[src/rtl/alu_pkg.sv]
// Shared opcodes, FSM state encoding and helpers for the sequential ALU.
// ALU_DIV_EN selects whether DIVU/REMU are iterative ops or undefined opcodes.
package alu_pkg;

  localparam logic [3:0] ALU_AND  = 4'b0000;
  localparam logic [3:0] ALU_OR   = 4'b0001;
  localparam logic [3:0] ALU_ADD  = 4'b0010;
  localparam logic [3:0] ALU_XOR  = 4'b0100;
  localparam logic [3:0] ALU_SUB  = 4'b0110;
  localparam logic [3:0] ALU_SLT  = 4'b0111;
  localparam logic [3:0] ALU_NOR  = 4'b1100;
  localparam logic [3:0] ALU_SLTU = 4'b1111;
  localparam logic [3:0] ALU_MUL  = 4'b1000;
  localparam logic [3:0] ALU_DIVU = 4'b1001;
  localparam logic [3:0] ALU_REMU = 4'b1010;

  typedef logic [1:0] state_t;
  localparam state_t ST_IDLE = 2'd0;
  localparam state_t ST_BUSY = 2'd1;
  localparam state_t ST_DONE = 2'd2;

  typedef enum logic [1:0] {
    ITER_MUL  = 2'd0,
    ITER_DIVU = 2'd1,
    ITER_REMU = 2'd2
  } iter_op_e;

  function automatic logic is_iterative(input logic [3:0] ctrl);
`ifdef ALU_DIV_EN
    return (ctrl == ALU_MUL) || (ctrl == ALU_DIVU) || (ctrl == ALU_REMU);
`else
    return (ctrl == ALU_MUL);
`endif
  endfunction

  function automatic iter_op_e iter_op_of(input logic [3:0] ctrl);
    case (ctrl)
      ALU_DIVU: return ITER_DIVU;
      ALU_REMU: return ITER_REMU;
      default:  return ITER_MUL;
    endcase
  endfunction

endpackage

[src/rtl/alu_seq_if.sv]
// Issue/writeback handshake bundle for alu_seq: valid/ready request with
// operands and opcode, valid/ready response with registered result and zero flag.
interface alu_seq_if #(
  parameter int WIDTH = 32
);

  logic             in_valid;
  logic             in_ready;
  logic [WIDTH-1:0] src_a;
  logic [WIDTH-1:0] src_b;
  logic [3:0]       alu_ctrl;
  logic             out_valid;
  logic             out_ready;
  logic [WIDTH-1:0] result;
  logic             zero;

  modport master (
    output in_valid, src_a, src_b, alu_ctrl, out_ready,
    input  in_ready, out_valid, result, zero
  );

  modport slave (
    input  in_valid, src_a, src_b, alu_ctrl, out_ready,
    output in_ready, out_valid, result, zero
  );

endinterface

[src/rtl/alu_iter.sv]
// Iterative datapath: shift-add multiply and (with ALU_DIV_EN) restoring
// unsigned divide, one bit per cycle; done strobes with the final result.
module alu_iter
  import alu_pkg::*;
#(
  parameter  int WIDTH = 32,
  localparam int CNT_W = $clog2(WIDTH) + 1
) (
  input  logic             clk,
  input  logic             reset,
  input  logic             start,
  input  iter_op_e         op,
  input  logic [WIDTH-1:0] op_a,
  input  logic [WIDTH-1:0] op_b,
  output logic             done,
  output logic [WIDTH-1:0] result
);

  logic [CNT_W-1:0] cnt_q, cnt_d;
  iter_op_e         op_q, op_d;
  // acc: product (MUL) or partial remainder (DIV); opa: multiplicand or divisor;
  // opb: multiplier shifting out, or dividend shifting out while quotient shifts in.
  logic [WIDTH-1:0] acc_q, acc_d;
  logic [WIDTH-1:0] opa_q, opa_d;
  logic [WIDTH-1:0] opb_q, opb_d;
`ifdef ALU_DIV_EN
  logic [WIDTH:0]   rem_shift;
  logic [WIDTH:0]   diff;
`endif

  // NOTE: every always_comb output gets a default first so no path infers a latch.
  always_comb begin
    cnt_d  = cnt_q;
    op_d   = op_q;
    acc_d  = acc_q;
    opa_d  = opa_q;
    opb_d  = opb_q;
`ifdef ALU_DIV_EN
    rem_shift = '0;
    diff      = '0;
`endif
    if (start) begin
      cnt_d = CNT_W'(WIDTH);
      op_d  = op;
      acc_d = '0;
      opa_d = op_a;
      opb_d = op_b;
    end else if (cnt_q != '0) begin
      cnt_d = cnt_q - CNT_W'(1);
      if (op_q == ITER_MUL) begin
        acc_d = acc_q + (opb_q[0] ? opa_q : '0);
        opa_d = opa_q << 1;
        opb_d = opb_q >> 1;
      end
`ifdef ALU_DIV_EN
      else begin
        // A zero divisor never underflows, giving all-ones quotient and remainder = dividend.
        rem_shift = {acc_q, opb_q[WIDTH-1]};
        diff      = rem_shift - {1'b0, opa_q};
        if (!diff[WIDTH]) begin
          acc_d = diff[WIDTH-1:0];
          opb_d = {opb_q[WIDTH-2:0], 1'b1};
        end else begin
          acc_d = rem_shift[WIDTH-1:0];
          opb_d = {opb_q[WIDTH-2:0], 1'b0};
        end
      end
`endif
    end
  end

  assign done   = (cnt_q == CNT_W'(1));
  assign result = (op_q == ITER_DIVU) ? opb_d : acc_d;

  // NOTE: sequential state uses non-blocking assignments so every flop samples pre-edge values.
  always_ff @(posedge clk) begin
    if (reset) begin
      // NOTE: datapath registers are reset too, so a discarded op leaves no stale partial state.
      cnt_q <= '0;
      op_q  <= ITER_MUL;
      acc_q <= '0;
      opa_q <= '0;
      opb_q <= '0;
    end else begin
      cnt_q <= cnt_d;
      op_q  <= op_d;
      acc_q <= acc_d;
      opa_q <= opa_d;
      opb_q <= opb_d;
    end
  end

endmodule

[src/rtl/alu_seq.sv]
// Handshaked ALU: single-cycle logic/arithmetic plus iterative MUL and, when
// ALU_DIV_EN is defined, DIVU/REMU; one operation in flight, registered result.
module alu_seq
  import alu_pkg::*;
#(
  parameter int WIDTH = 32
) (
  input logic       clk,
  input logic       reset,
  alu_seq_if.slave  bus
);

  state_t           state_q, state_d;
  logic [WIDTH-1:0] result_q, result_d;
  logic             zero_q, zero_d;

  logic             accept;
  logic             is_iter;
  logic             iter_start;
  logic             iter_done;
  logic [WIDTH-1:0] iter_result;
  logic [WIDTH-1:0] alu_y;
  logic             load_single;
  logic             load_iter;

  assign accept      = bus.in_valid & bus.in_ready;
  assign is_iter     = is_iterative(bus.alu_ctrl);
  assign iter_start  = accept & is_iter;
  assign load_single = accept & ~is_iter;
  assign load_iter   = (state_q == ST_BUSY) & iter_done;

  always_comb begin
    alu_y = '0;
    case (bus.alu_ctrl)
      ALU_AND:  alu_y = bus.src_a & bus.src_b;
      ALU_OR:   alu_y = bus.src_a | bus.src_b;
      ALU_ADD:  alu_y = bus.src_a + bus.src_b;
      ALU_XOR:  alu_y = bus.src_a ^ bus.src_b;
      ALU_SUB:  alu_y = bus.src_a - bus.src_b;
      ALU_SLT:  alu_y = WIDTH'($signed(bus.src_a) < $signed(bus.src_b));
      ALU_NOR:  alu_y = ~(bus.src_a | bus.src_b);
      ALU_SLTU: alu_y = WIDTH'(bus.src_a < bus.src_b);
      default:  alu_y = '0;
    endcase
  end

  alu_iter #(
    .WIDTH (WIDTH)
  ) u_iter (
    .clk    (clk),
    .reset  (reset),
    .start  (iter_start),
    .op     (iter_op_of(bus.alu_ctrl)),
    .op_a   (bus.src_a),
    .op_b   (bus.src_b),
    .done   (iter_done),
    .result (iter_result)
  );

  always_ff @(posedge clk) begin
    if (reset) state_q <= ST_IDLE;
    else       state_q <= state_d;
  end

  always_comb begin
    state_d = state_q;
    case (state_q)
      ST_IDLE, ST_DONE: begin
        if (accept)                              state_d = is_iter ? ST_BUSY : ST_DONE;
        else if (state_q == ST_DONE && !bus.out_ready) state_d = ST_DONE;
        else                                     state_d = ST_IDLE;
      end
      ST_BUSY: if (iter_done) state_d = ST_DONE;
      default: state_d = ST_IDLE;
    endcase
  end

  // in_ready looks through to out_ready so a draining result frees the slot in the same cycle.
  always_comb begin
    bus.in_ready  = !reset && (state_q == ST_IDLE || (state_q == ST_DONE && bus.out_ready));
    bus.out_valid = (state_q == ST_DONE);
  end

  always_comb begin
    result_d = result_q;
    zero_d   = zero_q;
    if (load_single) begin
      result_d = alu_y;
      zero_d   = (alu_y == '0);
    end else if (load_iter) begin
      result_d = iter_result;
      zero_d   = (iter_result == '0);
    end
  end

  always_ff @(posedge clk) begin
    if (reset) begin
      result_q <= '0;
      zero_q   <= 1'b0;
    end else begin
      result_q <= result_d;
      zero_q   <= zero_d;
    end
  end

  assign bus.result = result_q;
  assign bus.zero   = zero_q;

endmodule

[src/flat_wrapper.sv]
// flat-port wrapper written by rule: the top's interface ports become plain ports
module alu_seq_flat import alu_pkg::*;
#(
  parameter int WIDTH = 32
)
  (clk, reset, bus_in_valid, bus_src_a, bus_src_b, bus_alu_ctrl, bus_out_ready, bus_in_ready, bus_out_valid, bus_result, bus_zero);
  alu_seq_if #(.WIDTH(WIDTH)) bus_i ();
  input logic clk;
  input logic reset;
  input wire logic [$bits(bus_i.in_valid)-1:0] bus_in_valid;
  input wire logic [$bits(bus_i.src_a)-1:0] bus_src_a;
  input wire logic [$bits(bus_i.src_b)-1:0] bus_src_b;
  input wire logic [$bits(bus_i.alu_ctrl)-1:0] bus_alu_ctrl;
  input wire logic [$bits(bus_i.out_ready)-1:0] bus_out_ready;
  output wire logic [$bits(bus_i.in_ready)-1:0] bus_in_ready;
  output wire logic [$bits(bus_i.out_valid)-1:0] bus_out_valid;
  output wire logic [$bits(bus_i.result)-1:0] bus_result;
  output wire logic [$bits(bus_i.zero)-1:0] bus_zero;
  assign bus_i.in_valid = bus_in_valid;
  assign bus_i.src_a = bus_src_a;
  assign bus_i.src_b = bus_src_b;
  assign bus_i.alu_ctrl = bus_alu_ctrl;
  assign bus_i.out_ready = bus_out_ready;
  assign bus_in_ready = bus_i.in_ready;
  assign bus_out_valid = bus_i.out_valid;
  assign bus_result = bus_i.result;
  assign bus_zero = bus_i.zero;
  alu_seq #(.WIDTH(WIDTH)) u_core (.clk(clk), .reset(reset), .bus(bus_i));
endmodule
[config.mk]
export PLATFORM = ihp-sg13g2
export DESIGN_NAME = alu_seq_flat
export DESIGN_NICKNAME = d
export VERILOG_FILES = /design/src/rtl/alu_pkg.sv /design/src/rtl/alu_seq_if.sv /design/src/rtl/alu_iter.sv /design/src/rtl/alu_seq.sv /design/src/flat_wrapper.sv
export SDC_FILE = /design/constraint.sdc
export NUM_CORES = 1
export LEC_CHECK = 0
export BUFFER_PORTS_ARGS = -buffer_cell sg13g2_buf_2
export CAP_MARGIN = 20
export CORE_UTILIZATION = 60
export DETAILED_ROUTE_END_ITERATION = 7
export MAX_ROUTING_LAYER = Metal4
export PLACE_DENSITY = 0.79
export REMOVE_ABC_BUFFERS = 1
export SYNTH_ARGS = -nofsm -noshare
export SYNTH_HDL_FRONTEND = slang
export SYNTH_HIERARCHICAL = 1
export SYNTH_SLANG_ARGS = --single-unit
[constraint.sdc]
create_clock -name clk -period 3.82 [get_ports clk]
set_input_delay 0.382 -clock clk [delete_from_list [all_inputs] [get_ports clk]]
set_output_delay 0.382 -clock clk [all_outputs]
set_load 0.02 [all_outputs]
==> qor.txt <==
PwrDens -> 162 mW/mm²
GR Util All Layers -> 20.3%
setup violators final -> 0
Worst EP arrival -> 3480 ps
list of most frequent post-synthesis cells -> 301 x nand2_1, 278 x o21ai_1, 265 x a21oi_1
Final #Nets -> 2,747
via count -> 18.0k
root buffer cell -> buf_8
pins over their fanout limit -> 1
WL/cell -> 26.7 µm
PortBufs -> 106
post-CTS setup buffer count -> 0
htree depth -> 5
Cell variety after synth -> 40
Die ar. -> 0.0634 mm²
Area contributors post-synth -> dfrbpq_1 24%, o21ai_1 8.9%, a21oi_1 8.5%
RSZ-0062 raised after global routing -> false
Pleak -> 1120 nW
Total Wirelength -> 71.7 mm
CTS max path bufs -> 3
Crit. End Element -> flop
warnings from Yosys -> 5
DR iter-0 viols -> 1,720
tap cell count -> 0
layout cell share with drive strength beyond 1 -> 7.00%
top-count cell post-synth -> nand2_1
final worst path period need -> 3240 ps
Max Cap Viol -> 0
hold_buf cts -> 0
Ant. Diodes -> 0
Fin. Hold Viols -> 0
Routed Antenna Nets -> 0
post_cts resized -> 0
Hold WC Path Type -> in2reg
Highest Signal Layer -> Metal4
outcome -> finished with violations
Num CTS Buffers -> 49
FF+latch count, synth -> 139
DP Wirelength -> 57.2 mm
CTS sink cnt -> 139
syn avg cell area -> 11.8 µm²
area leader, netlist -> dfrbpq_1
Clk Latency, worst-skew pair -> 370 ps
Area growth syn-to-layout -> 9.85%
Worst EP required -> 4060 ps
ys flop type -> dfrbpq_1
initial core utilization -> 60.5%
vias in the first global route -> 16.9k
Metal4 wire len -> 6.36 mm
dpl cells -> 2,624
Row Count -> 57
sequential area share after synthesis -> 24.1%
non-filler cells, final -> 2,684
DRC -> 0
final setup margin -> 577 ps
global placement routability congestion -> 0.741
Worst-Margin Slew -> 566 ps
fin. max-slew vios -> 0
worst-path fanout max -> 8
Slew HR -> 77.4%
failing checks -> max-fanout violations
Initial DRT Pass Iterations -> 5
Pwr Total -> 5.02 mW
Crit Path Category -> reg2reg
peak supply drop -> 0.0152 V
wire length on Metal3 -> 32.3 mm
initial antenna violation count -> 1
Area after DPL -> 0.0294 mm²
wl on Metal2 -> 33.0 mm
clock slew at the register clock pins of the worst setup and hold paths -> 30 ps
Tcrit/Tclk final -> 84.9%
first-pass GRT wire length -> 111 mm
Fmax achieved -> 0.308 GHz
die height -> 252 µm
width of the die -> 252 µm
dpl ws -> 355 ps
TritonCTS clock tree -> built
Remaining Overflow, GRT -> 0
Core ar. -> 0.0466 mm²
# IOs -> 107
Syn Inst Count -> 2,401
clk_skew -> 8.04 ps
vias per cell -> 6.72
Netlist Area Pre-Place -> 0.0282 mm²
largest net degree at the start of global routing -> 17
share of the synthesized area in the top cell type -> 24.1%
crit start category -> flop
Final Instance Area -> 0.0310 mm²
per-layer routing:
layer	vias up	track usage [%]
Metal1	8719	-
Metal2	8204	35.6
Metal3	1122	23.5
Metal4	0	1.07
Metal5	-	-
where the power goes:
group	switching [mW]	internal, mW
clock network	0.561	1.25
logic	0.780	0.358
registers	0.0281	2.04
total	1.37	3.65
registers in the layout, indices dropped and copies added, names as in the netlist:
signal,flops
u_core/bus.result,32
u_core/state_q,2
u_core/u_iter/cnt_q,6
u_core/bus.zero,1
u_core/u_iter/op_q,2
u_core/u_iter/opb_q,32
u_core/u_iter/acc_q,32
u_core/u_iter/opa_q,32
final timing paths:
path                                             start                 endpoint  slack (ps)  cells past startpoint
worst max-delay path            u_core/u_iter/opb_q[0]          u_core/bus.zero         580                     22
worst min-delay path                     bus_src_a[29]  u_core/u_iter/opa_q[29]         240                      3
worst max register to register  u_core/u_iter/opb_q[0]          u_core/bus.zero         580                     22
worst min register to register  u_core/u_iter/cnt_q[0]   u_core/u_iter/cnt_q[0]         300                      1
logic make-up (layout without fill, tap and decap cells):
kind of cell	after synthesis	in the layout	share of synthesized area, %
xor+xnor	129	129	6.64
other cells	2	139	0.0514
buf+inv	329	475	10.3
flops	139	139	24.1
simple gates	1052	1052	31.7
compound gates	713	713	24.8
mux	37	37	2.38
critical path, cell delays in order, from the launching register on:
cell,delay (ps)
dfrbpq_1,250
buf_2,160
buf_1,150
buf_1,160
and3_1,140
nor3_1,40
o21ai_1,70
a221oi_1,130
o21ai_1,140
a21oi_2,90
o21ai_1,110
a21oi_1,130
nor3_2,170
o21ai_1,130
or4_1,250
and4_1,110
or3_1,180
nor4_1,230
nand4_1,140
nor3_1,110
a21oi_1,60
or3_1,140
o21ai_1,30
placed cells by master, fill, tap and decap left out, drive strengths merged, types with 48 or more instances in the layout:
master | Yosys | routed
nand2 | 304 | 304
nor3 | 76 | 76
xnor2 | 81 | 81
tiehi | 2 | 139
xor2 | 48 | 48
dfrbpq | 139 | 139
buf | 253 | 388
o21ai | 278 | 278
nand3 | 65 | 65
a22oi | 86 | 86
nor2 | 266 | 266
inv | 76 | 87
a21oi | 269 | 269
and2 | 74 | 74
nor2b | 84 | 84
stage by stage:
stage / util, % / TNS [ps] / hold slack (ps)
after floorplan: - / -310 / 268
after global placement: 63.1 / 0 / 284
after detailed placement: 63.1 / 0 / 288
after CTS: 66.5 / 0 / 208
after global routing: 66.5 / 0 / 200
final: 66.5 / 0 / 236
final cells by class:
class                      count  area [µm²]
multi-input combinational   1931       18500
fill                        2509       15600
tie                          139        1010
clock buffer                  49        1500
clock inverter                11        59.9
sequential                   139        6810
inverter                      76         414
timing repair buffer         339        2720
(Power assumes the default switching activity.)
